## config.mk

```make
export PLATFORM = asap7
export DESIGN_NAME = mem_cmd_host
export DESIGN_NICKNAME = d
export VERILOG_FILES = /design/src/rtl/mem_cmd_host.sv
export SDC_FILE = /design/constraint.sdc
export NUM_CORES = 1
export LEC_CHECK = 0
export ABC_AREA = 1
export BUFFER_PORTS_ARGS = -buffer_cell BUFx3_ASAP7_75t_R
export CORE_UTILIZATION = 30
export CORNER = BC
export CTS_CLUSTER_DIAMETER = 30
export DETAILED_ROUTE_END_ITERATION = 10
export MAX_ROUTING_LAYER = M5
export PLACE_DENSITY = 0.5
export REMOVE_ABC_BUFFERS = 1
export SLEW_MARGIN = 10
export SYNTH_ARGS = -nofsm -noshare
export SYNTH_HDL_FRONTEND = slang
export SYNTH_SLANG_ARGS = --single-unit
```

## constraint.sdc

```tcl
# times in ps, capacitances in fF
create_clock -name i_clk -period 220 [get_ports i_clk]
set_input_delay 33 -clock i_clk [delete_from_list [all_inputs] [get_ports i_clk]]
set_output_delay 33 -clock i_clk [all_outputs]
set_load 0.5 [all_outputs]
```

## src/rtl/mem_cmd_host.sv

```systemverilog
// rtl/mem_cmd_host.sv - UART command initiator for the on-chip memory tester
// Optional read-response watchdog: define MEM_CMD_HOST_TIMEOUT_EN.
module mem_cmd_host #(
  parameter int SAMPLE  = 105,
  parameter int TIMEOUT = 4096
) (
  input  logic       i_clk,
  input  logic       i_nrst,
  input  logic       i_req_valid,
  output logic       o_req_ready,
  input  logic       i_req_we,
  input  logic [1:0] i_req_sel,
  input  logic [9:0] i_req_addr,
  input  logic [7:0] i_req_wdata,
  output logic       o_rsp_valid,
  output logic [7:0] o_rsp_rdata,
  output logic       o_rsp_err,
  output logic       o_busy,
  output logic       o_tx,
  input  logic       i_rx
);
  localparam int CW = (SAMPLE < 1) ? 1 : $clog2(SAMPLE + 1);
  localparam logic [CW-1:0] C_LAST = CW'(SAMPLE);
  localparam logic [CW-1:0] C_HALF = CW'(SAMPLE / 2);

  localparam logic [1:0] ST_IDLE    = 2'd0;
  localparam logic [1:0] ST_SEND    = 2'd1;
  localparam logic [1:0] ST_WAIT_RX = 2'd2;
  localparam logic [1:0] ST_RESP    = 2'd3;

  logic [1:0]    r_state;
  logic          r_we;
  logic [1:0]    r_sel;
  logic [9:0]    r_addr;
  logic [7:0]    r_wdata;
  logic [2:0]    r_idx;
  logic [3:0]    r_bit;
  logic [CW-1:0] r_cnt;
  logic          r_rx_s1, r_rx_s2, r_rx_busy;
  logic [3:0]    r_rx_bit;
  logic [CW-1:0] r_rx_cnt;
  logic [7:0]    r_rx_sh;
  logic [7:0]    r_rdata;
  logic          r_err;

  logic [3:0]  w_we_cmd, w_re_cmd;
  logic [7:0]  w_byte;
  logic [10:0] w_frame;
  logic [2:0]  w_last;
  logic        w_rx, w_bit_end, w_rx_valid_start, w_rx_done, w_timeout;

  always_comb begin
    w_we_cmd = 4'h6;
    w_re_cmd = 4'h7;
    case (r_sel)
      2'd1: begin w_we_cmd = 4'h8; w_re_cmd = 4'h9; end
      2'd2: begin w_we_cmd = 4'hA; w_re_cmd = 4'hB; end
      default: ;
    endcase
  end

  always_comb begin
    w_byte = 8'h00;
    case (r_idx)
      3'd0: w_byte = {2'b00, r_addr[9:8], 4'h4};
      3'd1: w_byte = {r_addr[7:4], 4'h4};
      3'd2: w_byte = {r_addr[3:0], 4'h4};
      3'd3: w_byte = r_we ? {r_wdata[7:4], 4'h1} : {4'h0, w_re_cmd};
      3'd4: w_byte = r_we ? {r_wdata[3:0], 4'h1} : 8'h00;
      3'd5: w_byte = {4'h0, w_we_cmd};
      default: w_byte = 8'h00;
    endcase
  end

  // Frame bit 0 is the start bit, bits 9..10 the two stop bits.
  assign w_frame   = {2'b11, w_byte, 1'b0};
  assign w_last    = r_we ? 3'd5 : 3'd4;
  assign w_bit_end = (r_cnt == C_LAST);
  assign w_rx      = r_rx_s2;
  assign w_rx_valid_start = r_rx_busy && (r_rx_bit == 4'd0) && (r_rx_cnt == C_HALF) && !w_rx;
  assign w_rx_done = r_rx_busy && (r_rx_bit == 4'd9) && (r_rx_cnt == C_LAST);

`ifdef MEM_CMD_HOST_TIMEOUT_EN
  localparam int TW = $clog2(TIMEOUT + 1);
  logic [TW-1:0] r_to_cnt;

  // Watchdog only advances while hunting for a start bit.
  always_ff @(posedge i_clk or negedge i_nrst) begin
    if (!i_nrst)                                    r_to_cnt <= '0;
    else if (r_state != ST_WAIT_RX || w_rx_valid_start) r_to_cnt <= '0;
    else if (!r_rx_busy)                            r_to_cnt <= r_to_cnt + 1'b1;
  end
  assign w_timeout = (r_state == ST_WAIT_RX) && !r_rx_busy && (r_to_cnt == TW'(TIMEOUT - 1));
`else
  assign w_timeout = (TIMEOUT < 0);
`endif

  always_ff @(posedge i_clk or negedge i_nrst) begin
    if (!i_nrst) begin
      r_state <= ST_IDLE;
      r_we    <= 1'b0;
      r_sel   <= 2'd0;
      r_addr  <= 10'd0;
      r_wdata <= 8'd0;
      r_idx   <= 3'd0;
      r_bit   <= 4'd0;
      r_cnt   <= '0;
      r_rx_s1 <= 1'b1;
      r_rx_s2 <= 1'b1;
      r_rdata <= 8'd0;
      r_err   <= 1'b0;
    end else begin
      r_rx_s1 <= i_rx;
      r_rx_s2 <= r_rx_s1;
      case (r_state)
        ST_IDLE: begin
          if (i_req_valid) begin
            r_we    <= i_req_we;
            r_sel   <= i_req_sel;
            r_addr  <= i_req_addr;
            r_wdata <= i_req_wdata;
            r_idx   <= 3'd0;
            r_bit   <= 4'd0;
            r_cnt   <= '0;
            r_state <= ST_SEND;
          end
        end
        ST_SEND: begin
          r_cnt <= w_bit_end ? '0 : r_cnt + 1'b1;
          if (w_bit_end) begin
            if (r_bit == 4'd10) begin
              r_bit <= 4'd0;
              if (r_idx == w_last) begin
                r_idx <= 3'd0;
                if (r_we) begin
                  r_err   <= 1'b0;
                  r_state <= ST_RESP;
                end else begin
                  r_state <= ST_WAIT_RX;
                end
              end else begin
                r_idx <= r_idx + 1'b1;
              end
            end else begin
              r_bit <= r_bit + 1'b1;
            end
          end
        end
        ST_WAIT_RX: begin
          if (w_rx_done) begin
            r_rdata <= r_rx_sh;
            r_err   <= !w_rx;
            r_state <= ST_RESP;
          end else if (w_timeout) begin
            r_rdata <= 8'hFF;
            r_err   <= 1'b1;
            r_state <= ST_RESP;
          end
        end
        default: r_state <= ST_IDLE;
      endcase
    end
  end

  always_ff @(posedge i_clk or negedge i_nrst) begin
    if (!i_nrst) begin
      r_rx_busy <= 1'b0;
      r_rx_bit  <= 4'd0;
      r_rx_cnt  <= '0;
      r_rx_sh   <= 8'd0;
    end else if (r_state != ST_WAIT_RX) begin
      r_rx_busy <= 1'b0;
      r_rx_bit  <= 4'd0;
      r_rx_cnt  <= '0;
    end else if (!r_rx_busy) begin
      if (!w_rx) begin
        r_rx_busy <= 1'b1;
        r_rx_bit  <= 4'd0;
        r_rx_cnt  <= '0;
      end
    end else if (r_rx_bit == 4'd0) begin
      if (r_rx_cnt == C_HALF) begin
        r_rx_cnt <= '0;
        if (w_rx) r_rx_busy <= 1'b0;
        else      r_rx_bit  <= 4'd1;
      end else begin
        r_rx_cnt <= r_rx_cnt + 1'b1;
      end
    end else if (r_rx_cnt == C_LAST) begin
      r_rx_cnt <= '0;
      if (r_rx_bit != 4'd9) begin
        r_rx_sh  <= {w_rx, r_rx_sh[7:1]};
        r_rx_bit <= r_rx_bit + 1'b1;
      end
    end else begin
      r_rx_cnt <= r_rx_cnt + 1'b1;
    end
  end

  assign o_req_ready = (r_state == ST_IDLE);
  assign o_busy      = !o_req_ready;
  assign o_rsp_valid = (r_state == ST_RESP);
  assign o_rsp_rdata = r_rdata;
  assign o_rsp_err   = r_err;
  assign o_tx        = (r_state == ST_SEND) ? w_frame[r_bit] : 1'b1;
endmodule
```

==> results.md, run 1 <==
- Worst-path maximum fanout: 4
- Final HPWL from detailed placement: 800.4 µm
- Post-synth top area cell: DFFASRHQNx1
- Total power: 0.7704 mW
- Switching Fraction: 0.2731
- Leak: 42.21 nW
- Core ar.: around 190 µm²
- Pwr dens: between 10,000 and 15,000 nW/µm²
- Final period util: 1.199
- Clock sink count: 68
- Clock Skew: 2.740 ps
- Startpoint types: flop
- Core Util, Final: 0.3812
- DRC viols: 0
- Unrepaired setup endpoints after global routing: true
- Unique cell type count in the Yosys netlist: 36
- Routed length on M2: 482 µm
- Syn_area_per_cell: between 0.1 and 0.15 µm²
- Comb power frac: 0.058
- Final setup TNS: -43.85 ps
- Wire per inst: ~1.6 µm
- Hold WS: ~5.7 ps
- Finished Cell Area: about 73 µm²
- DRT Wirelength: 1085 µm
- Global-route wire length before repair: ~1800 µm
- Critical Path RT: 187 ps
- Clock-pin slew on the worst setup and hold paths: around 17 ps
- Largest net degree at the start of global routing: 44
- Ant. Diodes: 0
- Clock Tree Root: BUFx4
- Std cell rows: a little over 50
- Final Worst Setup Slack: -43.85 ps
- Area grow syn2layout: 24.20%
- Part of the power in registers: 0.418
- Io pins: 38
- Max Slew Vio Count: 0
- Worst Setup End Kind: output port
- Net Sw Power: 0.2104 mW
- Via Count: slightly below 4,000
- Gpl congestion: between 0.5 and 0.6
- Yosys warning count: 1
- Seq cells post-synth: 68
- Slew @ Worst Pin: ~110 ps
- Gr usage total: 0.06927
- Sequential cell area fraction in the yosys report: 0.4361
- Placed cells: around 650
- Routed wl M3: between 500 and 600 µm
- Fin cells: just under 700
- Fin crit period: around 260 ps
- Failing checks: negative setup slack
- Setup violators final: 1
- CTS tree: built
- Most common cell after layout, fill and taps aside: NOR2x1
- HP Class: primary input to async pin
- Synth Cell Area: 59.11 µm²
- Drt pass-1 iters: 3
- Fraction of layout cells with a size suffix above 1: 0.2657
- IO Port Bufs: 37
- Die W: 16.04 µm
- Max-cap violation count: 0
- Top cell type's share of synthesized area: 0.4361
- Vias/cell: 5.714
- Die area: approximately 260 µm²
- M4 WL post-DR: 50 µm
- Slew HR: 0.6615
- Max Freq: between 3 and 4 GHz
- Post-Synthesis Cells: 438
- Crit path kind: flop to output port
- Die height: about 16 µm
- CP arrival: 231 ps
- CTS Buf Count: 9
- Global route total overflow: 0
- VDD IR max: between 0.002 and 0.003 V
- Vias in the first global route: between 3,000 and 4,000
- Outcome: finished with violations
- Final #Nets: 611
- Commonest non-fill, non-tap cells in the layout: NOR2x1 (76), DFFASRHQNx1 (68), TIEHIx1 (68), INVx1 (64), BUFx3 (56)
- Pint: between 0.5 and 0.6 mW
- Max Root-Sink Buffers: 2
- Clock power share: 0.524
- DP Area: 68.69 µm²
- Number of nets with antenna violations after routing: 0
- Worst-skew pair later-pin latency: 47 ps
- Iteration-0 DRC Markers: 70
- Worst slack, placed: 7.009 ps
- Top area cells in the synthesized netlist: DFFASRHQNx1 (44%), NOR2x1 (12%), AO21x1 (8.0%)
- Final hold viol count: 0
- Starting Density: 0.3069
- H-tree lvl count: 3
synth_stat cells:
cell / n
NOR3x1: 6
AND2x2: 8
AO32x1: 7
BUFx3: 4
AND3x1: 15
AO21x1: 54
BUFx12f: 1
BUFx4f: 2
OR3x1: 1
BUFx2: 8
AOI211x1: 2
AOI22x1: 1
INVx2: 4
AND3x4: 1
INVx3: 1
NOR2x1: 78
DFFASRHQNx1: 68
NAND2x1: 38
NAND2x2: 4
AO21x2: 2
XOR2x2: 7
AO22x1: 1
BUFx6f: 2
INVx1: 65
TIEHIx1: 1
AND3x2: 2
NOR2x2: 5
AND4x1: 4
AOI21x1: 9
OR2x2: 2
OA21x2: 10
OA211x2: 1
OR4x1: 4
XNOR2x2: 1
NAND3x1: 10
OAI21x1: 9
sequential cells by signal, summed over array words and instances (netlist names):
name,flops
r_cnt,7
r_rx_sh,8
r_addr,10
r_state,2
r_rx_s2,1
o_rsp_err,1
o_rsp_rdata,8
r_rx_busy,1
r_we,1
r_rx_bit,4
r_rx_s1,1
r_wdata,8
r_rx_cnt,7
r_sel,2
r_bit,4
r_idx,3
logic make-up after synthesis:
logic type             Yosys count  synth area share
XOR/XNOR                         8           0.02171
buffers and inverters           87           0.08239
AND/OR/NAND/NOR                178            0.2965
other                            1         0.0007400
AO/OA/AOI/OAI                   96            0.1626
flip-flops                      68            0.4361
worst max-delay path: stages (launching register included):
cell         delay (ps)
DFFASRHQNx1          54
BUFx3                22
NOR2x2               10
BUFx6f               15
INVx1                 7
OR4x1                30
NAND3x1              12
AOI21x1              10
OAI21x1               8
BUFx3                14
metal layers:
metal,global-route usage,part of all wire,vias up
M7,-,0,-
M3,0.1041,0.49,117
M1,-,-,1623
M2,0.1236,0.44,2197
M6,-,0,0
M4,0.01542,0.046,23
M5,0.01711,0.023,0
worst paths after layout:
check / from / end / slack [ps] / depth (start not counted)
worst max-delay path: r_idx[1] / o_tx / -44 / 9
worst min-delay path: i_nrst / r_rx_sh[1] / 6 / 2
worst max register to register: r_idx[2] / o_rsp_err / 19 / 10
worst min register to register: r_rx_s1 / r_rx_s2 / 32 / 1
max in group asynchronous: i_nrst / o_rsp_rdata[4] / 158 / 3
min in group i_clk: i_rx / r_rx_s1 / 6 / 3
power groups by stage:
stage	Sequential, mW	Combinational [mW]	Clock [mW]
CTS	0.322	0.0454	0.412
detailed placement	0.332	0.0358	0
global route	0.322	0.0483	0.425
finish	0.322	0.0450	0.403
global placement	0.332	0.0357	0
floorplan	0.332	0.0110	0
timing repair:
| action | 4_1_cts | 5_1_grt |
|---|---|---|
| resized for setup | 0 | 12 |
| hold endpoints to repair | 39 | 0 |
| setup buffers | 1 | 3 |
| hold buffers | 24 | 0 |
| pin swaps | 0 | 10 |
| setup endpoints to repair | 1 | 1 |
final cells by class:
type	count	area, µm²
fill	991	119.2
multi-input combinational	282	28.77
sequential	68	25.78
timing repair buffer	87	7.669
inverter	70	3.164
tap	102	2.974
tie	68	2.974
clock buffer	13	1.793
clock inverter	3	0.2916
Note: power is estimated with default switching activity, not from simulation.
==> run 2: changes to the inputs <==
==> constraint.sdc (replaced) <==
# times in ps, capacitances in fF
create_clock -name i_clk -period 220 [get_ports i_clk]
set_input_delay 11 -clock i_clk [delete_from_list [all_inputs] [get_ports i_clk]]
set_output_delay 11 -clock i_clk [all_outputs]
set_load 0.5 [all_outputs]
==> run 2 against run 1 <==
The run still ends with negative setup slack unresolved. Sequential share of layout area is 1.5 points lower. Die area stayed put. Global-route usage is 0.38 points higher. Utilization is 1.7 points higher. Cell count is 6.9% higher. Routed wire length is 2.9% higher. Combinational power is 23% higher. Hold slack better by 0.69 ps. Maximum frequency is 11% higher. Worst setup slack better by 25 ps. Register-to-register slack worse by 4 ps. Via count is 4.3% higher. Critical path type unchanged. Critical endpoint unchanged.
==> results.md, run 2 (synthesized netlist as in run 1, its figures left out) <==
- Worst Setup End Kind: output port
- Setup violators final: 1 (unchanged)
- Unrepaired setup endpoints after global routing: true
- Max-cap violation count: 0 (unchanged)
- Clock power share: 0.497 (-0.027)
- Final period util: 1.085 (-0.1142)
- DP Area: 68.31 µm² (-0.55%)
- Vias in the first global route: 4,057 (+7.7%)
- Startpoint types: flop
- Core Util, Final: 0.3979 (+0.01673)
- Comb power frac: 0.074 (+0.016)
- HP Class: primary input to flop
- Critical Path RT: 209 ps (+22 ps)
- Final hold viol count: 0 (unchanged)
- Io pins: 38 (unchanged)
- Most flops, register: r_addr
- Clock-pin slew on the worst setup and hold paths: 17 ps (about the same)
- Final HPWL from detailed placement: 803.3 µm (+0.36%)
- Largest register FFs: 10 (unchanged)
- Critical Path Max Stage Delay: 53 ps (about the same)
- Area grow syn2layout: 29.65%
- Largest net degree at the start of global routing: 44 (unchanged)
- Max Freq: 4.189 GHz (+11%)
- Slew HR: 0.6162 (-0.04526)
- Crit path kind: flop to output port
- Net Sw Power: 0.2107 mW (+0.16%)
- Pint: 0.5391 mW (-3.7%)
- Most used cell, CP: BUFx3
- Gr usage total: 0.07305 (+0.003779)
- Ant. Diodes: 0 (unchanged)
- Register-to-Register Path Depth: 6 (-4)
- Global route total overflow: 0 (unchanged)
- Failing checks: negative setup slack
- Clock Tree Root: BUFx4
- Max Root-Sink Buffers: 2 (unchanged)
- Internal reg-to-reg setup slack: 15 ps (-4 ps)
- Slew @ Worst Pin: 122.8 ps (+14.48 ps)
- Iteration-0 DRC Markers: 60 (-14%)
- IO Port Bufs: 37 (unchanged)
- Wire per inst: 1.507 µm (-3.7%)
- Gpl congestion: 0.5953 (+2.2%)
- Clock Skew: 3.338 ps (+0.5977 ps)
- Fin crit period: 238.7 ps (-25.12 ps)
- Vias/cell: 5.575 (-2.4%)
- CTS tree: built
- Commonest non-fill, non-tap cells in the layout: NOR2x1 (75), BUFx2 (73), DFFASRHQNx1 (68), TIEHIx1 (68), INVx1 (63)
- CP arrival: 228 ps (-3 ps)
- Min-Delay Endpoint: r_state[0]
- Switching Fraction: 0.2810 (+0.007926)
- Part of the power in registers: 0.429 (+0.011)
- Critical R2R Launch: r_state[1]
- Worst-path maximum fanout: 4 (unchanged)
- Number of nets with antenna violations after routing: 0 (unchanged)
- CTS Buf Count: 9 (unchanged)
- Fraction of layout cells with a size suffix above 1: 0.3255 (+0.05986)
- Clock sink count: 68 (unchanged)
- H-tree lvl count: 3 (unchanged)
- Starting Density: 0.3069 (unchanged)
- Die W: 16.04 µm (unchanged)
- Finished Cell Area: 76.63 µm² (+4.4%)
- Leak: 45.01 nW (+6.6%)
- Via Count: 4,131 (+4.3%)
- Hold depth: 5
- Global-route wire length before repair: 1899 µm (+6.0%)
- Max Slew Vio Count: 0 (unchanged)
- Worst-skew pair later-pin latency: 48 ps (about the same)
- Core ar.: 192.6 µm² (unchanged)
- Final Worst Setup Slack: -18.73 ps (+25.12 ps)
- DRT Wirelength: 1117 µm (+2.9%)
- Pwr dens: 9785 nW/µm² (-6.8%)
- Die area: 257.2 µm² (unchanged)
- Final setup TNS: -18.73 ps (+25.12 ps)
- Die height: 16.04 µm (unchanged)
- Hold path startpoint: i_req_valid
- Final #Nets: 659 (+7.9%)
- Most common cell after layout, fill and taps aside: NOR2x1
- Critical path cell sequence: BUFx3 -> NOR2x2 -> BUFx6f -> INVx3 -> OR4x1 -> NAND3x1 -> AOI21x1 -> OAI21x1 -> BUFx3
- VDD IR max: 0.003364 V (+30%)
- DRC viols: 0 (unchanged)
- Drt pass-1 iters: 2 (-1)
- Reg-to-reg endpoint: r_addr[5]
- Outcome: finished with violations
- Std cell rows: 51 (unchanged)
- Slowest-stage cell, CP: DFFASRHQNx1
[run 2: final cells by class]
class,count,area [µm²]
inverters,70,3.193
repair buffers,135,10.98
clock inverters,4,0.3499
multi-input cells,282,28.82
tie cells,68,2.974
clock buffers,12,1.560
fillers,1006,116.0
well taps,102,2.974
flip-flops and latches,68,25.78
[run 2: worst max-delay path: cells and delay by family (launching register included)]
| family | cells | cell delay, ps |
|---|---|---|
| AO/OA/AOI/OAI | 2 | 18 |
| buffers and inverters | 4 | 56 |
| AND/OR/NAND/NOR | 3 | 53 |
| flip-flops | 1 | 53 |
[run 2: stage by stage]
| step | power [mW] | hold slack [ps] | cells | setup WS [ps] |
|---|---|---|---|---|
| floorplan | 0.3426 | -14.79 | 488 | -15.12 |
| global placement | 0.3667 | 11.55 | 646 | 19.92 |
| detailed placement | 0.3666 | 11.58 | 646 | 18.25 |
| CTS | 0.7599 | 4.481 | 740 | -21.62 |
| global route | 0.7784 | 3.588 | 741 | -29.22 |
| finish | 0.7499 | 6.400 | 741 | -18.73 |
[run 2: what timing repair did]
item,CTS,global route
resized for setup,7,5
pin swaps,5,4
hold endpoints to repair,62,0
setup buffers,5,1
hold buffers,73,0
endpoints found under the setup margin,1,1
[run 2: worst max-delay path by stage]
| stage | start | end | depth (start not counted) |
|---|---|---|---|
| floorplan | r_state[1] | r_addr[0] | 3 |
| CTS | r_idx[1] | o_tx | 11 |
| global placement | r_idx[1] | o_tx | 11 |
| global route | r_idx[2] | o_tx | 10 |
| detailed placement | r_idx[1] | o_tx | 11 |
| finish | r_idx[1] | o_tx | 9 |
[run 2: per-layer routing]
layer	share of wire	global-route usage	wire length, µm
M7	0	-	0
M6	0	-	0
M5	0.020	0.01413	22
M4	0.047	0.01769	53
M3	0.51	0.1163	575
M2	0.42	0.1247	466
[run 2: power groups by stage]
stage	combinational, mW	clock, mW	sequential (mW)
6_report	0.0555	0.372	0.322
2_1_floorplan	0.0110	0	0.332
4_1_cts	0.0559	0.382	0.322
5_1_grt	0.0594	0.398	0.321
3_5_place_dp	0.0351	0	0.332
3_3_place_gp	0.0352	0	0.332
==> run 3: changes to the inputs <==
CORE_ASPECT_RATIO = 0.5   (was not set)
SKIP_CTS_REPAIR_TIMING = 1   (was not set)
==> run 3 against run 2 <==
The flow still finishes with violations (negative setup slack). Non-clock buffer count grew 3. Sequential cell count is the same. Routed wire length grew 0.98%. First-iteration DRC count grew 25%. Combinational power shrank 1%. Die area grew 1.3%. Utilization shrank 0.40 points. Cell count shrank 3.8%. Largest power group unchanged.
==> results.md, run 3 (synthesized netlist as in run 1, its figures left out) <==
- Outcome: finished with violations
- Failing checks: negative setup slack
- Finished Cell Area: 75.87 µm² (-0.99%)
- Gpl congestion: 0.6025 (+1.2%)
- DP Area: 67.49 µm² (-1.2%)
- Critical Path RT: 209 ps (about the same)
- DRT Wirelength: 1128 µm (+0.98%)
- DRC viols: 0 (unchanged)
- Fraction of layout cells with a size suffix above 1: 0.3292 (+0.003665)
- Via Count: 4,192 (+1.5%)
- Worst slack, placed: 16.80 ps (-1.455 ps)
- Slew @ Worst Pin: 100.6 ps (-22.21 ps)
- Drt pass-1 iters: 3 (+1)
- Max Slew Vio Count: 0 (unchanged)
- VDD IR max: 0.002835 V (-16%)
- Max-cap violation count: 0 (unchanged)
- Most used cell, CP: NOR2x1
- Filler cells: 984 (-2.2%)
- Final hold viol count: 0 (unchanged)
- Largest register FFs: 10 (unchanged)
- Reg-to-reg endpoint: r_rx_bit[2]
- Critical Path Max Stage Delay: 48 ps (-6 ps)
- Register-to-Register Path Depth: 8 (+2)
- Iteration-0 DRC Markers: 75 (+25%)
- Placed cells: 616 (-4.6%)
- HP Class: primary input to flop
- CP arrival: 234 ps (+6 ps)
- Starting Density: 0.3068 (about the same)
- Global-route wire length before repair: 1761 µm (-7.3%)
- Area grow syn2layout: 28.37%
- Unrepaired setup endpoints after global routing: true
- CTS Buf Count: 9 (unchanged)
- Die height: 11.93 µm (-26%)
- IO Port Bufs: 37 (unchanged)
- Worst-path maximum fanout: 7 (+3)
- Final #Nets: 662 (+0.46%)
- Hold path startpoint: i_req_valid
- Worst Setup End Kind: output port
- Global route total overflow: 0 (unchanged)
- Vias in the first global route: 3,617 (-11%)
- Most flops, register: r_addr
- Final HPWL from detailed placement: 800.9 µm (-0.30%)
- Commonest non-fill, non-tap cells in the layout: NOR2x1 (76), BUFx2 (74), DFFASRHQNx1 (68), TIEHIx1 (68), INVx1 (62)
- Core ar.: 192.6 µm² (about the same)
- Gr usage total: 0.06924 (-0.003816)
- Crit path kind: flop to output port
- Largest net degree at the start of global routing: 44 (unchanged)
- Leak: 45.46 nW (+1.0%)
- Die area: 260.6 µm² (+1.3%)
- Clock Skew: 3.220 ps (-0.1180 ps)
- Number of nets with antenna violations after routing: 0 (unchanged)
- Fin crit period: 244.8 ps (+6.080 ps)
- Slew HR: 0.6856 (+0.06942)
- Most common cell after layout, fill and taps aside: NOR2x1
- Clock-pin slew on the worst setup and hold paths: 16 ps (about the same)
- CTS tree: built
- Worst-skew pair later-pin latency: 47 ps (about the same)
- Hold depth: 5 (unchanged)
- Critical R2R Launch: r_state[1]
- Wire per inst: 1.582 µm (+5.0%)
- Startpoint types: flop
- Pwr dens: 9387 nW/µm² (-4.1%)
- Final period util: 1.113 (+0.02764)
- Max Root-Sink Buffers: 2 (unchanged)
- Max Freq: 4.085 GHz (-2.5%)
- Final Worst Setup Slack: -24.81 ps (-6.080 ps)
- Vias/cell: 5.879 (+5.5%)
- Critical path cell sequence: BUFx6f -> AND2x2 -> NAND2x2 -> OR2x2 -> NAND2x1 -> NOR2x1 -> NOR2x1 -> AOI21x1 -> OAI21x1 -> BUFx3
- Clock Tree Root: BUFx4
- Ant. Diodes: 0 (unchanged)
- Die W: 21.85 µm (+36%)
- Clock sink count: 68 (unchanged)
- Min-Delay Endpoint: r_state[0]
- Setup violators final: 1 (unchanged)
- Total power: 0.7122 mW (-5.0%)
- Std cell rows: 36 (-29%)
- Slowest-stage cell, CP: DFFASRHQNx1
- Io pins: 38 (unchanged)
- Fin cells: 713 (-3.8%)
- H-tree lvl count: 3 (unchanged)
- Internal reg-to-reg setup slack: 13 ps (-2 ps)
run 3: changes by cell type in the layout (fill, tap and decap cells not counted), moves of 2 or more:
cell    before  now
INVx3        4    2
BUFx12       2    0
INVx2        5    7
BUFx8        1    3
BUFx3       58   60
INVx5        2    0
run 3: worst max path at each step:
stage | startpoint | endpoint | cells after the start
after global placement | r_state[1] | r_bit[2] | 7
after global routing | r_idx[0] | o_tx | 10
after detailed placement | r_state[1] | r_rx_bit[2] | 8
after CTS | r_idx[2] | o_tx | 10
after floorplan | r_state[1] | r_addr[0] | 3
final | r_idx[0] | o_tx | 10
run 3: power by group:
part	leakage (nW)	internal, mW	switching (mW)
Clock	1.28	0.172	0.163
Combinational	36.4	0.0265	0.0283
Sequential	7.78	0.322	0.000417
Total	45.5	0.521	0.191
run 3: metal layers:
| layer | up-vias | part of all wire | GRT usage | wire length (µm) |
|---|---|---|---|---|
| M7 | - | 0 | - | 0 |
| M6 | 0 | 0 | - | 0 |
| M5 | 0 | 0.030 | 0.01277 | 34 |
| M4 | 35 | 0.046 | 0.02037 | 52 |
| M3 | 123 | 0.48 | 0.1007 | 538 |
| M2 | 2310 | 0.45 | 0.1257 | 502 |
| M1 | 1724 | - | - | - |
run 3: stage by stage:
| step | utilization | TNS, ps | hold WS (ps) |
|---|---|---|---|
| floorplan | - | -331.2 | -14.79 |
| global placement | 0.3504 | 0 | 11.33 |
| detailed placement | 0.3504 | 0 | 11.27 |
| CTS | 0.3590 | -33.70 | -41.61 |
| global route | 0.3939 | -34.13 | 2.520 |
| finish | 0.3939 | -24.81 | 5.143 |
run 3: final cells by class:
cell class                 instances  area (µm²)  area share
clock buffer                      14       1.589     0.02095
clock inverter                     1     0.07290   0.0009608
inverter                          70       3.193     0.04208
multi-input combinational        282       28.82      0.3799
sequential                        68       25.78      0.3397
tap                               72       2.100     0.02767
tie                               68       2.974     0.03920
timing repair buffer             138       11.34      0.1495
run 3: worst max-delay path: cells and delay by family, from the launching register on:
family                 cells  cell delay [ps]
AOI/OAI and AO/OA          2               20
buffers and inverters      2               34
DFF                        1               48
and+or+nand+nor            6               82
